Note: the PDK is modified. The flow below ran on ASAP7 with modified .lib files, in which the cells' delays, pin capacitances and power were randomly rescaled. The results are therefore not those of the original ASAP7. The other PDK files (.lef, .gds, wire RC) are unchanged.

File: src/rtl/boolean_proposal_driver.sv
// boolean_proposal_driver: requester side of the BooleanPropose interface.
// Owns the committed boolean assignment, picks a variable index per move,
// captures the flipped-bit proposal from the combinational proposer, holds it
// for the accept/reject decision, then commits or discards it.
// Build option: define ROUND_ROBIN_INDEX_EN to replace the 16-bit Galois LFSR
// index source with a wrapping round-robin counter.
module boolean_proposal_driver #(
  parameter int          NUMBER_OF_BOOLEAN_VARIABLES = 2,
  parameter int          INDEX_WIDTH                 = 1,
  parameter logic [15:0] LFSR_SEED                   = 16'hACE1
) (
  input  logic                                   in_clk,
  input  logic                                   in_reset,
  input  logic                                   in_load,
  input  logic [NUMBER_OF_BOOLEAN_VARIABLES-1:0] in_initial_assignment_boolean,
  input  logic                                   in_start,
  input  logic [NUMBER_OF_BOOLEAN_VARIABLES-1:0] in_new_assignment_boolean,
  input  logic                                   in_decision_valid,
  input  logic                                   in_accept,
  output logic [NUMBER_OF_BOOLEAN_VARIABLES-1:0] out_current_assignment_boolean,
  output logic [INDEX_WIDTH-1:0]                 out_variable_to_be_changed_index,
  output logic                                   out_enable,
  output logic [NUMBER_OF_BOOLEAN_VARIABLES-1:0] out_proposed_assignment_boolean,
  output logic                                   out_proposal_valid,
  output logic                                   out_ready,
  output logic                                   out_done,
  output logic                                   out_proposal_error
);

  localparam int N  = NUMBER_OF_BOOLEAN_VARIABLES;
  localparam int IW = INDEX_WIDTH;

  typedef enum logic [1:0] {
    S_IDLE    = 2'd0,
    S_PROPOSE = 2'd1,
    S_WAIT    = 2'd2,
    S_COMMIT  = 2'd3
  } state_t;

  state_t          state_q,    state_d;
  logic [N-1:0]    current_q,  current_d;
  logic [IW-1:0]   index_q,    index_d;
  logic            enable_q,   enable_d;
  logic [N-1:0]    proposal_q, proposal_d;
  logic            valid_q,    valid_d;
  logic            ready_q,    ready_d;
  logic            done_q,     done_d;
  logic            error_q,    error_d;

  logic [IW-1:0]   pick;
  logic [N-1:0]    onehot;

`ifdef ROUND_ROBIN_INDEX_EN
  logic [IW-1:0]   rr_q, rr_d, rr_next;

  // Round-robin index source: next value wraps from N-1 back to 0
  always_comb begin
    pick    = rr_q;
    rr_next = (32'(rr_q) == 32'(N - 1)) ? '0 : rr_q + IW'(1);
  end
`else
  logic [15:0]     lfsr_q, lfsr_d, lfsr_next;
  logic [31:0]     raw_ext;

  // Galois LFSR index source: low IW bits folded into 0..N-1
  always_comb begin
    lfsr_next = {1'b0, lfsr_q[15:1]} ^ (lfsr_q[0] ? 16'hB400 : 16'h0000);
    raw_ext   = 32'(lfsr_q[IW-1:0]);
    if (raw_ext >= 32'(N)) pick = IW'(raw_ext - 32'(N));
    else                   pick = lfsr_q[IW-1:0];
  end
`endif

  // Expected flip pattern for the currently registered index
  always_comb begin
    onehot = {{(N-1){1'b0}}, 1'b1} << index_q;
  end

  // Next-state and next-output computation for the move sequencer
  always_comb begin
    state_d    = state_q;
    current_d  = current_q;
    index_d    = index_q;
    enable_d   = 1'b0;
    proposal_d = proposal_q;
    valid_d    = valid_q;
    ready_d    = ready_q;
    done_d     = 1'b0;
    error_d    = error_q;
`ifdef ROUND_ROBIN_INDEX_EN
    rr_d       = rr_q;
`else
    lfsr_d     = lfsr_q;
`endif
    case (state_q)
      S_IDLE: begin
        if (in_load) begin
          current_d = in_initial_assignment_boolean;
        end else if (in_start) begin
          index_d  = pick;
          enable_d = 1'b1;
          ready_d  = 1'b0;
          state_d  = S_PROPOSE;
        end
      end
      S_PROPOSE: begin
        // Proposal is captured even when malformed; the error flag is sticky
        proposal_d = in_new_assignment_boolean;
        valid_d    = 1'b1;
        if ((in_new_assignment_boolean ^ current_q) != onehot) error_d = 1'b1;
`ifdef ROUND_ROBIN_INDEX_EN
        rr_d       = rr_next;
`else
        lfsr_d     = lfsr_next;
`endif
        state_d    = S_WAIT;
      end
      S_WAIT: begin
        if (in_decision_valid) begin
          if (in_accept) current_d = proposal_q;
          valid_d = 1'b0;
          done_d  = 1'b1;
          state_d = S_COMMIT;
        end
      end
      S_COMMIT: begin
        ready_d = 1'b1;
        state_d = S_IDLE;
      end
      default: begin
        state_d = S_IDLE;
        ready_d = 1'b1;
      end
    endcase
  end

  // State and registered outputs; reset aborts any move in flight
  always_ff @(posedge in_clk) begin
    if (in_reset) begin
      state_q    <= S_IDLE;
      current_q  <= '0;
      index_q    <= '0;
      enable_q   <= 1'b0;
      proposal_q <= '0;
      valid_q    <= 1'b0;
      ready_q    <= 1'b1;
      done_q     <= 1'b0;
      error_q    <= 1'b0;
`ifdef ROUND_ROBIN_INDEX_EN
      rr_q       <= '0;
`else
      lfsr_q     <= LFSR_SEED;
`endif
    end else begin
      state_q    <= state_d;
      current_q  <= current_d;
      index_q    <= index_d;
      enable_q   <= enable_d;
      proposal_q <= proposal_d;
      valid_q    <= valid_d;
      ready_q    <= ready_d;
      done_q     <= done_d;
      error_q    <= error_d;
`ifdef ROUND_ROBIN_INDEX_EN
      rr_q       <= rr_d;
`else
      lfsr_q     <= lfsr_d;
`endif
    end
  end

  assign out_current_assignment_boolean   = current_q;
  assign out_variable_to_be_changed_index = index_q;
  assign out_enable                       = enable_q;
  assign out_proposed_assignment_boolean  = proposal_q;
  assign out_proposal_valid               = valid_q;
  assign out_ready                        = ready_q;
  assign out_done                         = done_q;
  assign out_proposal_error               = error_q;

endmodule
File: config.mk
export PLATFORM = asap7
export DESIGN_NAME = boolean_proposal_driver
export DESIGN_NICKNAME = d
export VERILOG_FILES = /design/src/rtl/boolean_proposal_driver.sv
export SDC_FILE = /design/constraint.sdc
export NUM_CORES = 1
export LEC_CHECK = 0
export BUFFER_PORTS_ARGS = -buffer_cell BUFx2_ASAP7_75t_R
export CORE_UTILIZATION = 60
export CORNER = TC
export DETAILED_ROUTE_END_ITERATION = 10
export GPL_ROUTABILITY_DRIVEN = 0
export GPL_TIMING_DRIVEN = 0
export PLACE_DENSITY_LB_ADDON = 0.15
export SYNTH_ARGS = -nofsm -noshare
export SYNTH_HDL_FRONTEND = slang
export SYNTH_SLANG_ARGS = --single-unit
export TC_NLDM_LIB_FILES = /design/modified/asap7sc7p5t_AO_RVT_TT_nldm_211120.lib /design/modified/asap7sc7p5t_INVBUF_RVT_TT_nldm_220122.lib /design/modified/asap7sc7p5t_OA_RVT_TT_nldm_211120.lib /design/modified/asap7sc7p5t_SIMPLE_RVT_TT_nldm_211120.lib /design/modified/asap7sc7p5t_SEQ_RVT_TT_nldm_220123.lib
File: constraint.sdc
# times in ps, capacitances in fF
create_clock -name in_clk -period 259 [get_ports in_clk]
set_clock_uncertainty 15 [all_clocks]
set_input_delay 51.8 -clock in_clk [delete_from_list [all_inputs] [get_ports in_clk]]
set_output_delay 51.8 -clock in_clk [all_outputs]
set_load 1 [all_outputs]
File: asap7_excerpts/config.mk
# From asap7/config.mk (excerpt)
# A value set with ?= is a default, which the design's own settings replace.
export DONT_USE_CELLS          = *x1p*_ASAP7* *xp*_ASAP7*
export DONT_USE_CELLS          += SDF* ICG*
export PLACE_DENSITY ?= 0.60
export MIN_ROUTING_LAYER       ?= M2
export MIN_CLK_ROUTING_LAYER   ?= M4
export MAX_ROUTING_LAYER       ?= M7
File: asap7_excerpts/tech.lef
# From asap7/lef/asap7_tech_1x_201209.lef (excerpt)
LAYER M1
  TYPE ROUTING ;
  DIRECTION VERTICAL ;
  PITCH 0.036 ;
  WIDTH 0.018 ;
END M1
LAYER M2
  TYPE ROUTING ;
  DIRECTION HORIZONTAL ;
  WIDTH 0.018 ;
  PITCH 0.045 0.036 ;
END M2
LAYER M3
  TYPE ROUTING ;
  DIRECTION VERTICAL ;
  PITCH 0.036 ;
  WIDTH 0.018 ;
END M3
LAYER M4
  TYPE ROUTING ;
  DIRECTION HORIZONTAL ;
  PITCH 0.048 ;
  WIDTH 0.024 ;
END M4
LAYER M5
  TYPE ROUTING ;
  DIRECTION VERTICAL ;
  PITCH 0.048 ;
  WIDTH 0.024 ;
END M5
LAYER M6
  TYPE ROUTING ;
  DIRECTION HORIZONTAL ;
  PITCH 0.064 ;
  WIDTH 0.032 ;
END M6
LAYER M7
  TYPE ROUTING ;
  DIRECTION VERTICAL ;
  PITCH 0.064 ;
  WIDTH 0.032 ;
  TYPE ROUTING ;
  DIRECTION VERTICAL ;
END M7
# From asap7/lef/asap7sc7p5t_28_R_1x_220121a.lef (excerpt)
SITE asap7sc7p5t
  CLASS CORE ;
  SIZE 0.054 BY 0.270 ;
END asap7sc7p5t
File: asap7_excerpts/setRC.tcl
# From asap7/setRC.tcl (excerpt)
# Resistance in kohm and capacitance in fF, per um of wire. Final timing uses extracted values instead.
set_layer_rc -layer M2 -resistance 4.62311E-02 -capacitance 1.84542E-01
set_layer_rc -layer M3 -resistance 3.63251E-02 -capacitance 1.53955E-01
set_layer_rc -layer M4 -resistance 2.03083E-02 -capacitance 1.89434E-01
set_layer_rc -layer M5 -resistance 1.93005E-02 -capacitance 1.71593E-01
set_layer_rc -layer M6 -resistance 1.18619E-02 -capacitance 1.76146E-01
set_layer_rc -layer M7 -resistance 1.25311E-02 -capacitance 1.47030E-01
set_wire_rc -signal -resistance 3.23151E-02 -capacitance 1.73323E-01
set_wire_rc -clock -resistance 5.13971E-02 -capacitance 1.44549E-01
File: asap7_excerpts/modified/cells.lib
/* modified .lib: these are not the original PDK's values */
/* Excerpt of the modified library that the flow read. Cells: for some kinds of gate, the type with
   the most total area after synthesis (run 1). It also covers part of the worst setup path after
   layout (run 1). Some of that path's arcs have their delay table, with only the index points near
   the path's slews and loads. Further tables are examples, with their first few index points only.
   All files have the units and conditions of the first. Other cells, attributes and tables are
   omitted. */
/* /design/modified/asap7sc7p5t_AO_RVT_TT_nldm_211120.lib (modified) */
library (asap7sc7p5t_AO_RVT_TT_nldm_211120) {
  delay_model : table_lookup;
  capacitive_load_unit (1,ff);
  leakage_power_unit : "1pW";
  time_unit : "1ps";
  voltage_unit : "1V";
  nom_voltage : 0.7;
  lu_table_template (delay_template_7x7_x1) {
    variable_1 : input_net_transition;
    variable_2 : total_output_net_capacitance;
  }
  cell (AO21x1_ASAP7_75t_R) {
    area : 0.08748;
    leakage_power () {
      value : 223.253;
    }
    pin (Y) {
      direction : output;
      function : "(A1 * A2) + (B)";
      max_capacitance : 46.08;
      timing () {
        related_pin : "A1";
        timing_sense : positive_unate;
        timing_type : combinational;
        cell_rise (delay_template_7x7_x1) {
          index_1 ("5, 10, 20");
          index_2 ("0.72, 1.44");
          values ( \
            "14.1359, 16.9105", \
            "15.0752, 17.8484", \
            "16.8006, 19.5767" \
          );
        }
      }
    }
    pin (A1) {
      direction : input;
      capacitance : 0.539344;
    }
    pin (A2) {
      direction : input;
      capacitance : 0.552919;
    }
    pin (B) {
      direction : input;
      capacitance : 0.553615;
    }
  }
}
/* /design/modified/asap7sc7p5t_INVBUF_RVT_TT_nldm_220122.lib (modified) */
library (asap7sc7p5t_INVBUF_RVT_TT_nldm_211120) {
  lu_table_template (delay_template_7x7_x1) {
    variable_1 : input_net_transition;
    variable_2 : total_output_net_capacitance;
  }
  cell (BUFx2_ASAP7_75t_R) {
    area : 0.0729;
    pin (Y) {
      direction : output;
      function : "A";
      max_capacitance : 92.16;
      timing () {
        related_pin : "A";
        timing_sense : positive_unate;
        timing_type : combinational;
        cell_rise (delay_template_7x7_x1) {
          index_1 ("10, 20, 40");
          index_2 ("1.44, 2.88, 5.76");
          values ( \
            "15.5293, 18.2231, 23.2723", \
            "18.2103, 20.9223, 25.8588", \
            "22.6559, 25.4528, 30.4408" \
          );
        }
      }
    }
    pin (A) {
      direction : input;
      capacitance : 0.539622;
    }
  }
  cell (BUFx6f_ASAP7_75t_R) {
    area : 0.1458;
    leakage_power () {
      value : 712.133;
    }
    pin (Y) {
      direction : output;
      function : "A";
      max_capacitance : 184.32;
    }
    pin (A) {
      direction : input;
      capacitance : 1.2149;
    }
  }
  cell (INVx1_ASAP7_75t_R) {
    area : 0.04374;
    leakage_power () {
      value : 77.2498;
    }
    pin (Y) {
      direction : output;
      function : "!A";
      max_capacitance : 46.08;
      timing () {
        related_pin : "A";
        timing_sense : negative_unate;
        timing_type : combinational;
        cell_rise (delay_template_7x7_x1) {
          index_1 ("20, 40");
          index_2 ("0.72, 1.44");
          values ( \
            "8.46304, 11.1461", \
            "11.4536, 15.11" \
          );
        }
      }
    }
    pin (A) {
      direction : input;
      capacitance : 0.626127;
    }
  }
}
/* /design/modified/asap7sc7p5t_OA_RVT_TT_nldm_211120.lib (modified) */
library (asap7sc7p5t_OA_RVT_TT_nldm_211120) {
  lu_table_template (delay_template_7x7_x1) {
    variable_1 : input_net_transition;
    variable_2 : total_output_net_capacitance;
  }
  power_lut_template (power_template_7x7_x1) {
    variable_1 : input_transition_time;
    variable_2 : total_output_net_capacitance;
  }
  cell (OA211x2_ASAP7_75t_R) {
    area : 0.11664;
    leakage_power () {
      value : 209.149;
    }
    pin (Y) {
      direction : output;
      function : "(A1 * B * C) + (A2 * B * C)";
      max_capacitance : 92.16;
      timing () {
        related_pin : "A1";
        timing_sense : positive_unate;
        timing_type : combinational;
        cell_rise (delay_template_7x7_x1) {
          index_1 ("5, 10, 20");
          index_2 ("1.44, 2.88, 5.76");
          values ( \
            "25.0072, 28.987, 35.6316", \
            "26.3466, 30.3314, 36.9682", \
            "29.2887, 33.2591, 39.8763" \
          );
        }
      }
      internal_power () {
        related_pin : "C";
        when : "(!A1 * A2 * B)";
        rise_power (power_template_7x7_x1) {
          index_1 ("5, 10");
          index_2 ("1.44, 2.88");
          values ( \
            "0.162381, 0.167715", \
            "0.160681, 0.166135" \
          );
        }
      }
    }
    pin (A1) {
      direction : input;
      capacitance : 0.502735;
    }
    pin (A2) {
      direction : input;
      capacitance : 0.532415;
    }
    pin (B) {
      direction : input;
      capacitance : 0.405626;
    }
    pin (C) {
      direction : input;
      capacitance : 0.416588;
    }
  }
}
/* /design/modified/asap7sc7p5t_SIMPLE_RVT_TT_nldm_211120.lib (modified) */
library (asap7sc7p5t_SIMPLE_RVT_TT_nldm_211120) {
  lu_table_template (delay_template_7x7_x1) {
    variable_1 : input_net_transition;
    variable_2 : total_output_net_capacitance;
  }
  power_lut_template (power_template_7x7_x1) {
    variable_1 : input_transition_time;
    variable_2 : total_output_net_capacitance;
  }
  cell (AND2x4_ASAP7_75t_R) {
    area : 0.1458;
    leakage_power () {
      value : 362.483;
    }
    pin (Y) {
      direction : output;
      function : "(A * B)";
      max_capacitance : 184.32;
      timing () {
        related_pin : "A";
        timing_sense : positive_unate;
        timing_type : combinational;
        cell_rise (delay_template_7x7_x1) {
          index_1 ("5, 10");
          index_2 ("2.88, 5.76");
          values ( \
            "12.3898, 14.7252", \
            "13.1771, 15.5172" \
          );
        }
      }
    }
    pin (A) {
      direction : input;
      capacitance : 0.879625;
    }
    pin (B) {
      direction : input;
      capacitance : 0.848319;
    }
  }
  cell (NAND2x1_ASAP7_75t_R) {
    area : 0.08748;
    leakage_power () {
      value : 113.132;
    }
    pin (Y) {
      direction : output;
      function : "(!A) + (!B)";
      max_capacitance : 46.08;
      timing () {
        related_pin : "A";
        timing_sense : negative_unate;
        timing_type : combinational;
        cell_rise (delay_template_7x7_x1) {
          index_1 ("5, 10, 20");
          index_2 ("0.72, 1.44");
          values ( \
            "8.82053, 11.3401", \
            "10.2786, 12.8809", \
            "13.3881, 15.9413" \
          );
        }
      }
      internal_power () {
        related_pin : "B";
        rise_power (power_template_7x7_x1) {
          index_1 ("5, 10");
          index_2 ("0.72, 1.44, 2.88");
          values ( \
            "0.145421, 0.151206, 0.155891", \
            "0.1397, 0.144233, 0.149475" \
          );
        }
      }
    }
    pin (A) {
      direction : input;
      capacitance : 0.831754;
    }
    pin (B) {
      direction : input;
      capacitance : 0.831878;
    }
  }
  cell (NOR2x1_ASAP7_75t_R) {
    area : 0.08748;
    leakage_power () {
      value : 147.713;
    }
    pin (Y) {
      direction : output;
      function : "(!A * !B)";
      max_capacitance : 46.08;
      timing () {
        related_pin : "A";
        timing_sense : negative_unate;
        timing_type : combinational;
        cell_rise (delay_template_7x7_x1) {
          index_1 ("5, 10");
          index_2 ("0.72, 1.44");
          values ( \
            "7.50189, 9.76969", \
            "8.71725, 11.003" \
          );
        }
      }
    }
    pin (A) {
      direction : input;
      capacitance : 0.991346;
    }
    pin (B) {
      direction : input;
      capacitance : 1.00701;
    }
  }
  cell (OR3x1_ASAP7_75t_R) {
    area : 0.08748;
    leakage_power () {
      value : 89.8957;
    }
    pin (Y) {
      direction : output;
      function : "(A) + (B) + (C)";
      max_capacitance : 46.08;
      timing () {
        related_pin : "A";
        timing_sense : positive_unate;
        timing_type : combinational;
        cell_rise (delay_template_7x7_x1) {
          index_1 ("5, 10");
          index_2 ("0.72, 1.44, 2.88");
          values ( \
            "8.38196, 10.3099, 13.9738", \
            "9.43765, 11.362, 15.0317" \
          );
        }
      }
    }
    pin (A) {
      direction : input;
      capacitance : 0.532358;
    }
    pin (B) {
      direction : input;
      capacitance : 0.497756;
    }
    pin (C) {
      direction : input;
      capacitance : 0.498013;
    }
  }
  cell (XOR2x2_ASAP7_75t_R) {
    area : 0.16038;
    leakage_power () {
      value : 284.761;
    }
    pin (Y) {
      direction : output;
      function : "(A * !B) + (!A * B)";
      max_capacitance : 92.16;
      timing () {
        related_pin : "A";
        timing_sense : positive_unate;
        timing_type : combinational;
        when : "!B";
        cell_rise (delay_template_7x7_x1) {
          index_1 ("5, 10");
          index_2 ("1.44, 2.88, 5.76");
          values ( \
            "11.4227, 13.3599, 16.68", \
            "12.0209, 13.9568, 17.2768" \
          );
        }
      }
    }
    pin (A) {
      direction : input;
      capacitance : 1.03134;
    }
    pin (B) {
      direction : input;
      capacitance : 1.08867;
    }
  }
}
/* /design/modified/asap7sc7p5t_SEQ_RVT_TT_nldm_220123.lib (modified) */
library (asap7sc7p5t_SEQ_RVT_TT_nldm_220123) {
  lu_table_template (delay_template_7x7) {
    variable_1 : input_net_transition;
    variable_2 : total_output_net_capacitance;
  }
  power_lut_template (passive_power_template_7x1) {
    variable_1 : input_transition_time;
  }
  cell (DFFHQNx1_ASAP7_75t_R) {
    area : 0.2916;
    leakage_power () {
      value : 312.442;
    }
    pin (QN) {
      direction : output;
      function : "IQN";
      max_capacitance : 46.08;
      timing () {
        related_pin : "CLK";
        timing_sense : non_unate;
        timing_type : rising_edge;
        cell_fall (delay_template_7x7) {
          index_1 ("20, 40");
          index_2 ("1.44, 2.88");
          values ( \
            "40.6168, 46.6866", \
            "44.7263, 50.7949" \
          );
        }
      }
    }
    pin (CLK) {
      direction : input;
      capacitance : 0.370294;
      internal_power () {
        when : "(!D * !QN)";
        fall_power (passive_power_template_7x1) {
          index_1 ("5, 10");
          values ( \
            "0.304134, 0.302315" \
          );
        }
      }
    }
    pin (D) {
      direction : input;
      capacitance : 0.435881;
    }
    ff (IQN,IQNN) {
      clocked_on : "CLK";
      next_state : "!D";
    }
  }
}
# results with the modified .lib
# Use of the excerpt's cells after synthesis (run 1)
[synth_cell_usage]
columns = ["lib_cell", "count", "total_area_um2"]
rows = [
  ["DFFHQNx1", 28, 8.165],
  ["NAND2x1", 24, 2.100],
  ["OA211x2", 14, 1.633],
  ["AO21x1", 12, 1.050],
  ["INVx1", 18, 0.787],
  ["XOR2x2", 4, 0.642],
  ["OR3x1", 6, 0.525],
  ["BUFx6f", 2, 0.292],
  ["AND2x4", 1, 0.146],
  ["BUFx2", 2, 0.146],
  ["NOR2x1", 1, 0.087],
  ["types not in the excerpt (13)", 18, 2.187],
  ["total", 130, 17.758],
]

# Worst setup path after layout (run 1), arc by arc
# Loads are pin plus wire capacitance. Wire resistance can move a delay away from a plain table lookup.
[layout_launch]
kind = "register to output"
launch_clock_arrival_ps = 39.5
[layout_arcs]
columns = ["lib_cell", "pins", "edge_in_out", "input_wire_delay_ps", "in_slew_ps", "load_cap_fF", "cell_delay_ps", "t_out_ps"]
rows = [
  ["DFFHQNx1", "CLK to QN", "rise to fall", 0.0, 31.0, 2.32, 46.5, 86.0],
  ["INVx1", "A to Y", "fall to rise", 0.2, 23.2, 1.22, 10.9, 97.0],
  ["BUFx2", "A to Y", "rise to rise", 0.1, 12.4, 1.15, 15.6, 112.8],
]
[layout_capture]
arrival_time_ps = 112.8
required_time_ps = 192.2
slack_ps = 79.4

# results with the modified .lib
==> results.cfg, run 1 <==
[routing]
drc = 0
finalWirelength_um = 280
avgViaCountPerCell = 6.20
ant_nets = 0
wl_per_cell_um = 1.47
wl_m3_um = 130
highest_layer = M5
firstDrtPassIters = 4
wl_m4_um = 28
wl_m2_um = 107
drt_iter0_markers = 23
vias = 1184

[worst_setup_path]
slowest_delay_ps = 47
slowest_stage = DFFHQNx1
required_ps = 192
regToRegSetupSlack_ps = 85
end_kind = primary output
path_cells = INVx1 > BUFx2
critical_path_class = reg2out
reg2reg_to = lfsr_q[3]
crit_fanout = 3
r2r.worst_path.cells = 5
r2r_start = state_q[0]
crit_arrival_ps = 113
crit_family = flip-flops
path_buf_inv = 2
cp-start-kind = flip-flop

[floorplan]
core_area_um2 = 27.7
start_util_pct = 64.1
die_w_um = 7.44
num_rows = 19
die_y_um = 7.44
ioPinCount = 20
dieArea_um2 = 55.4

[status]
status = complete, no violations

[power]
p_leak_nw = 25.6
power.density_nw_per_um2 = 8400
ir_drop_v = 0.00459

[timing]
relSlewSlack_pct = 87.7
fin_crit_ps = 180
finalCritPeriodShare_pct = 69.4
hold_viol_final = 0
clock.fmax_mhz = 5570
rsz0062_at_grt = false
drv_slew = 0
worst_pin_slew_ps = 39.3
setup_violations = 0
setup_tns_ps = 0

[clocking]
cts_max_level = 1
root_buffer = BUFx2
cts_made_buffers = 3
clock_sinks = 28
clk_pin_slew_ps = 31
clock_path_buffers = 2
cts_resized = 0
hold_buffers = 0
cts_tree = built
cts_setup_buffers = 0
clock_latency_ps = 40

[global_route]
grtUsageTotal_pct = 6.55
grt_overflow_total = 0
grt_pass1_wl_um = 481
grt_pass1_vias = 1142
grt_max_degree = 16

[layout]
drive_gt1_share_pct = 39.2
fill_cells = 136
diodes = 0
area_growth_pct = 15.9
fin_nets = 164
layout.cells.non_filler = 191

[synthesis]
ys_ff_latch = 28
synth_nets = 140
synth.top_cell.area_share_pct = 46.0
syn_area_um2 = 17.8
synth_top_cell_by_area = DFFHQNx1
yosysSeqAreaShare_pct = 46.0
syn_inst = 130
post_synth.cell_area_avg_um2 = 0.137
ys_top_cells_by_area = DFFHQNx1 (46%), NAND2x1 (12%), OA211x2 (9.2%), AO21x1 (5.9%), INVx1 (4.4%)
synth_cell_types = 24
ys_warn_count = 1

[hold_path]
hold_end = out_enable
holdPathStages = 2
hp-class = in2reg
holdCritStartpoint = in_reset

[placement]
dp_cells = 187
place_hpwl_um = 205
io_buffers = 19

[run]
cap_violations = 0
## per-layer routing
layer	vias to the layer above	global-route usage, %
M7	-	0
M6	0	0
M5	0	2.88
M4	15	2.10
M3	78	12.3
M2	621	14.9
M1	470	-
## worst max-delay path by stage
stage,slack (ps),cells past startpoint,to,start
2_1_floorplan,98,5,lfsr_q[12],state_q[0]
3_3_place_gp,85,5,out_proposal_error,in_new_assignment_boolean[0]
3_5_place_dp,85,5,out_proposal_error,in_new_assignment_boolean[0]
4_1_cts,79,2,out_variable_to_be_changed_index,out_variable_to_be_changed_index
5_1_grt,72,2,out_variable_to_be_changed_index,out_variable_to_be_changed_index
6_report,79,2,out_variable_to_be_changed_index,out_variable_to_be_changed_index
## flip-flops by register name (all words and copies together) (netlist names)
register and flops:
out_enable 1, out_proposed_assignment_boolean 2, lfsr_q 16, out_proposal_error 1, out_current_assignment_boolean 2, out_ready 1, state_q 2, out_done 1
out_variable_to_be_changed_index 1, out_proposal_valid 1
## cell families after synthesis
logic type,after synthesis,share of synthesized area (%)
AND/OR/NAND/NOR,38,20.6
AO/OA/AOI/OAI,33,20.3
flip-flops,28,46.0
buffers and inverters,26,8.62
XOR/XNOR,5,4.52
## report_power, final
| group | total, mW | internal (mW) | switching, mW |
|---|---|---|---|
| sequential | 0.0791 | 0.0737 | 0.00538 |
| clock | 0.0524 | 0.0206 | 0.0317 |
| combinational | 0.0415 | 0.0204 | 0.0211 |
| total | 0.173 | 0.115 | 0.0583 |
## layout make-up
| class | count | area, µm² | share of cell area, % |
|---|---|---|---|
| inverters | 20 | 0.919 | 4.46 |
| flip-flops and latches | 28 | 8.16 | 39.7 |
| plain buffers | 6 | 0.612 | 2.97 |
| well taps | 38 | 1.11 | 5.38 |
| multi-input cells | 76 | 8.06 | 39.2 |
| clock buffers | 4 | 0.335 | 1.63 |
| repair buffers | 19 | 1.39 | 6.73 |
## Yosys cell counts
cell type  count
DFFHQNx1      28
NAND2x1       24
INVx1         18
OA211x2       14
AO21x1        12
OR3x1          6
OA21x2         4
XOR2x2         4
AO221x1        2
BUFx2          2
BUFx3          2
BUFx6f         2
AND2x2         1
AND2x4         1
AND3x1         1
INVx2          1
INVx3          1
NAND2x2        1
NAND3x2        1
NOR2x1         1
OA31x2         1
OR2x2          1
OR4x1          1
XNOR2x2        1
## per-stage QoR
| stage | total power [mW] | area [µm²] | utilization (%) | setup WS (ps) | hold slack, ps |
|---|---|---|---|---|---|
| floorplan | 0.113 | 17.8 | - | 97.8 | 35.8 |
| global placement | 0.123 | 20.3 | 73.1 | 85.0 | 35.5 |
| detailed placement | 0.124 | 20.3 | 73.1 | 84.5 | 36.1 |
| CTS | 0.174 | 20.6 | 74.3 | 78.6 | 5.98 |
| global route | 0.179 | 20.6 | 74.3 | 72.5 | 5.36 |
| finish | 0.173 | 20.6 | 74.3 | 79.4 | 7.49 |
## worst reg2reg max path, delay by kind of cell, from the launching register on
kind                   cells  stage delay (ps)
AOI/OAI and AO/OA          1               29
and+or+nand+nor            1               21
DFF                        1               43
buffers and inverters      3               59
## layout by cell type, fill, tap and decap left out, types with 2 or more instances in the layout
master	count
BUFx2	24
BUFx6f	2
BUFx3	2
XOR2x2	4
OA211x2	14
DFFHQNx1	28
INVx1	18
OR3x1	6
AO21x1	12
OA21x2	4
AO221x1	2
NAND2x1	24
Power figures use the tool's default switching activity.
==> run 2, diff against run 1 <==
--- a/config.mk
+++ b/config.mk
@@ -6,7 +6,7 @@
 export NUM_CORES = 1
 export LEC_CHECK = 0
 export BUFFER_PORTS_ARGS = -buffer_cell BUFx2_ASAP7_75t_R
-export CORE_UTILIZATION = 60
+export CORE_UTILIZATION = 50
 export CORNER = TC
 export DETAILED_ROUTE_END_ITERATION = 10
 export GPL_ROUTABILITY_DRIVEN = 0
==> constraint.sdc (replaced) <==
# times in ps, capacitances in fF
create_clock -name in_clk -period 150 [get_ports in_clk]
set_clock_uncertainty 15 [all_clocks]
set_input_delay 30 -clock in_clk [delete_from_list [all_inputs] [get_ports in_clk]]
set_output_delay 30 -clock in_clk [all_outputs]
set_load 1 [all_outputs]
# results with the modified .lib
==> run 2 against run 1 <==
Against the previous run:
- the flow now finishes with violations (setup timing)
- largest cell class unchanged
- clock power is 100% higher
- sequential share of layout area is 4.5 points lower
- largest power group unchanged
- worst hold slack better by 1.3 ps
- critical path depth is 3 higher
- final cell count is 14% higher
- global-route usage is 0.11 points lower
- final area is 13% higher
==> results.cfg, run 2 (synthesis results as in run 1) <==
[clocking]
cts_max_level = 1
clock_latency_ps = 40
clk_pin_slew_ps = 32
root_buffer = BUFx2
cts_tree = built
cts_made_buffers = 3
clock_sinks = 28
clock_path_buffers = 2

[worst_setup_path]
path_cells = BUFx6f > NAND3x2 > OA31x2 > NAND2x1 > OA211x2
critical_path_class = reg2reg
r2r_start = state_q[0]
reg2reg_to = out_current_assignment_boolean[0]
crit_end = out_current_assignment_boolean[0]
crit_arrival_ps = 187
crit_fanout = 4
regToRegSetupSlack_ps = -12
slowest_delay_ps = 43
r2r.worst_path.cells = 5
slowest_stage = DFFHQNx1
required_ps = 175
end_kind = flip-flop
cp-start-kind = flip-flop
crit_start = state_q[0]

[floorplan]
die_w_um = 7.96
ioPinCount = 20
die_y_um = 7.96
dieArea_um2 = 63.3
start_util_pct = 53.2
core_area_um2 = 33.4
num_rows = 21

[layout]
seqCellArea_um2 = 8.16
layout.cells.non_filler = 217
largest_reg_flops = 16
final_cell_mix = DFFHQNx1 (28), NAND2x1 (23), BUFx2 (22), BUFx3 (22), INVx1 (18)
diodes = 0
final_common_cell = DFFHQNx1
multi_input_area_um2 = 8.12
drive_gt1_share_pct = 47.4
fill_cells = 191
fin_area_um2 = 23.2
regMostFlops = lfsr_q
fin_nets = 186
area_growth_pct = 30.6

[status]
status = complete, but fails checks
violations = setup timing

[routing]
drt_iter0_markers = 18
avgViaCountPerCell = 5.66
vias = 1228
ant_nets = 0
firstDrtPassIters = 3
drc = 0
finalWirelength_um = 309
wl_per_cell_um = 1.42

[global_route]
grt_max_degree = 17
grtUsageTotal_pct = 6.44
grt_overflow_total = 0
grt_pass1_vias = 1229
grt_pass1_wl_um = 506

[timing]
worst_pin_slew_ps = 38.8
finalCritPeriodShare_pct = 108
setup_violations = 17
fin_worst_hold_slack_ps = 8.83
rsz0062_at_grt = true
fin_crit_ps = 162
setup_tns_ps = -110
clock.fmax_mhz = 6190
drv_slew = 0
setup_ws_ps = -11.6
relSlewSlack_pct = 87.9
hold_viol_final = 0

[placement]
placed_area_um2 = 20.5
io_buffers = 19
dp_cells = 191
place_hpwl_um = 209

[power]
p_leak_nw = 33.8
power.density_nw_per_um2 = 14500
ir_drop_v = 0.00916

[hold_path]
hp-class = in2reg
holdPathStages = 4

[run]
cap_violations = 0
## run 2: cell count changes in the layout (fill, tap and decap cells not counted), sizes merged
cell | previous run | this run
BUF | 29 | 51
## run 2: what timing repair did
item,4_1_cts,5_1_grt
hold endpoints to repair,4,0
hold buffers,6,0
endpoints found under the setup margin,28,30
gates resized for setup,9,5
setup buffers,12,3
gates cloned,0,1
pin swaps,2,2
## run 2: worst max-delay path, delay by kind of cell (launching register included)
family,cells,cell delay (ps)
AND/OR/NAND/NOR,2,19
flip-flops,1,43
buffers and inverters,1,19
AO/OA/AOI/OAI,2,66
## run 2: metrics by stage
step	total power [mW]	worst slack, ps	utilization, %
after floorplan	0.196	-5.41	-
after global placement	0.214	-16.6	61.3
after detailed placement	0.215	-17.0	61.3
after CTS	0.334	-10.3	68.2
after global routing	0.349	-14.4	69.5
final	0.336	-11.6	69.5
## run 2: how the worst min path moves through the flow
stage	to	slack, ps	from
floorplan	out_enable	14	in_reset
global placement	out_enable	31	in_reset
detailed placement	out_enable	31	in_reset
CTS	out_enable	8	in_reset
global route	out_enable	8	in_reset
finish	out_enable	9	in_reset
## run 2: routing by layer
layer | vias up | track usage, % | wire [µm]
M1 | 514 | - | -
M4 | 17 | 1.91 | 26
M2 | 638 | 14.2 | 114
M3 | 59 | 13.4 | 155
M6 | 0 | 0 | 0
M5 | 0 | 1.84 | 11
M7 | - | 0 | 0
## run 2: area by class of cell
cell class                      instances  area share (%)
Timing Repair Buffer                   41            14.9
Multi-Input combinational cell         76            35.0
Tap cell                               42            5.28
Sequential cell                        28            35.2
Clock buffer                            4            1.82
Buffer                                  6            3.65
Inverter                               20            4.15
## run 2: power breakdown
group          total, mW  switching [mW]  internal, mW
sequential         0.136         0.00881         0.127
combinational     0.0950          0.0420        0.0530
clock              0.105          0.0566        0.0487
total              0.336           0.107         0.229
==> run 3, diff against run 2 <==
--- a/config.mk
+++ b/config.mk
@@ -6,12 +6,13 @@
 export NUM_CORES = 1
 export LEC_CHECK = 0
 export BUFFER_PORTS_ARGS = -buffer_cell BUFx2_ASAP7_75t_R
-export CORE_UTILIZATION = 50
+export CORE_UTILIZATION = 49
 export CORNER = TC
 export DETAILED_ROUTE_END_ITERATION = 10
 export GPL_ROUTABILITY_DRIVEN = 0
 export GPL_TIMING_DRIVEN = 0
 export PLACE_DENSITY_LB_ADDON = 0.15
+export SKIP_LAST_GASP = 1
 export SYNTH_ARGS = -nofsm -noshare
 export SYNTH_HDL_FRONTEND = slang
 export SYNTH_SLANG_ARGS = --single-unit
# results with the modified .lib
==> run 3 against run 2 <==
Against the previous run:
- final cell count up 2.8%
- combinational power up 3.4%
- sequential cell count unchanged
- the flow still finishes with violations (setup timing)
- sequential power about the same
- die area up 1.5%
- final area up 1.5%
- register-to-register slack about the same
- worst hold slack worse by 0.47 ps
- worst setup slack better by 0.61 ps
- global-route usage down 0.45 points
- clock power down 15%
==> results.cfg, run 3 (synthesis results as in run 1) <==
[status]
status = complete, but fails checks
violations = setup timing

[worst_setup_path]
r2r_start = state_q[0]
crit_start = state_q[0]
crit_arrival_ps = 186
crit_fanout = 4
end_kind = flip-flop
cp-start-kind = flip-flop
required_ps = 175
critical_path_class = reg2reg

[layout]
final_cell_mix = DFFHQNx1 (28), BUFx3 (26), NAND2x1 (23)
final_common_cell = DFFHQNx1
fill_cells = 185
regMostFlops = lfsr_q
drive_gt1_share_pct = 48.6
fin_area_um2 = 23.5
area_growth_pct = 32.6
diodes = 0
fin_nets = 190
largest_reg_flops = 16
layout.cells.non_filler = 223

[routing]
drc = 0
drt_iter0_markers = 33
ant_nets = 0
vias = 1233
finalWirelength_um = 298
wl_m3_um = 138
wl_per_cell_um = 1.34
avgViaCountPerCell = 5.53
wl_m2_um = 123
firstDrtPassIters = 4
wl_m4_um = 24

[power]
switching_power_uw = 105
p_leak_nw = 34.8
p_clk_share_pct = 27.6
power.density_nw_per_um2 = 13800
seqPwrFrac_pct = 42.0
p_comb_share_pct = 30.3
internal_power_uw = 218
ir_drop_v = 0.00491
swShare_pct = 32.6
total_power_uw = 324

[floorplan]
die_y_um = 8.02
dieArea_um2 = 64.3
start_util_pct = 49.9
num_rows = 22
die_w_um = 8.02
core_area_um2 = 35.6
ioPinCount = 20

[timing]
hold_viol_final = 0
fin_crit_ps = 161
rsz0062_at_grt = true
clock.fmax_mhz = 6210
fin_worst_hold_slack_ps = 8.37
worst_pin_slew_ps = 37.8
finalCritPeriodShare_pct = 107
setup_ws_ps = -11.0
drv_slew = 0
relSlewSlack_pct = 88.2
setup_violations = 22

[run]
cap_violations = 0

[clocking]
cts_max_level = 1
cts_made_buffers = 3
clock_latency_ps = 39
root_buffer = BUFx2
clock_sinks = 28
cts_tree = built
clock_path_buffers = 2
clk_pin_slew_ps = 31

[global_route]
grt_pass1_vias = 1197
grt_overflow_total = 0
grtUsageTotal_pct = 5.99
grt_pass1_wl_um = 504
grt_max_degree = 16

[hold_path]
holdCritStartpoint = in_reset
hp-class = in2reg

[placement]
io_buffers = 19
dp_cells = 193
placed_area_um2 = 20.5
place_hpwl_um = 210
==> run 3: changes by cell type in the layout (fill, tap and decap cells not counted), sizes merged <==
| cell | change |
|---|---|
| BUF | +4 |
==> run 3: per-layer routing <==
layer | vias to the layer above | global-route usage [%] | share of wire, %
M3 | 60 | 11.5 | 46
M4 | 14 | 1.76 | 8.1
M2 | 637 | 13.6 | 41
M1 | 522 | - | -
M5 | 0 | 2.45 | 3.7
M6 | 0 | 0 | 0
M7 | - | 0 | 0
==> run 3: repair_timing <==
| action | 4_1_cts | 5_1_grt |
|---|---|---|
| endpoints found under the setup margin | 26 | 31 |
| pin swaps | 2 | 7 |
| resized for setup | 7 | 8 |
| setup buffers | 15 | 5 |
| hold buffers | 6 | 0 |
| endpoints found under the hold margin | 4 | 0 |
==> run 3: worst paths after layout <==
kind                                       end  slack, ps  cells past startpoint
min                                 out_enable          8                      4
max          out_current_assignment_boolean[0]        -11                      5
max reg2reg  out_current_assignment_boolean[0]        -11                      5
min reg2reg                          out_ready         35                      2
==> run 3: critical path, cell delays in order (launching register included) <==
cell	delay, ps
DFFHQNx1	42
BUFx6f	19
NAND3x2	11
OA31x2	34
NAND2x1	8
OA211x2	32
==> run 3: per-stage QoR <==
stage	utilization, %	TNS, ps	setup slack, ps
finish	66.1	-123	-11.0
global route	66.1	-233	-15.3
floorplan	-	-42.8	-5.41
detailed placement	57.7	-212	-17.3
global placement	57.7	-210	-16.9
CTS	64.2	-95.7	-10.6
==> run 3: power by group through the flow <==
stage | clock network [mW] | registers [mW] | logic, mW
floorplan | 0 | 0.140 | 0.0557
global placement | 0 | 0.141 | 0.0727
detailed placement | 0 | 0.141 | 0.0732
CTS | 0.0907 | 0.136 | 0.0911
global route | 0.0949 | 0.137 | 0.103
finish | 0.0895 | 0.136 | 0.0982
==> run 3: area by class of cell <==
type	instances	area [µm²]	area share, %
timing repair buffer	45	3.81	16.2
clock buffer	4	0.335	1.42
sequential	28	8.16	34.7
inverter	20	0.991	4.21
tap	44	1.28	5.45
buffer	6	0.846	3.59
multi-input combinational	76	8.12	34.5
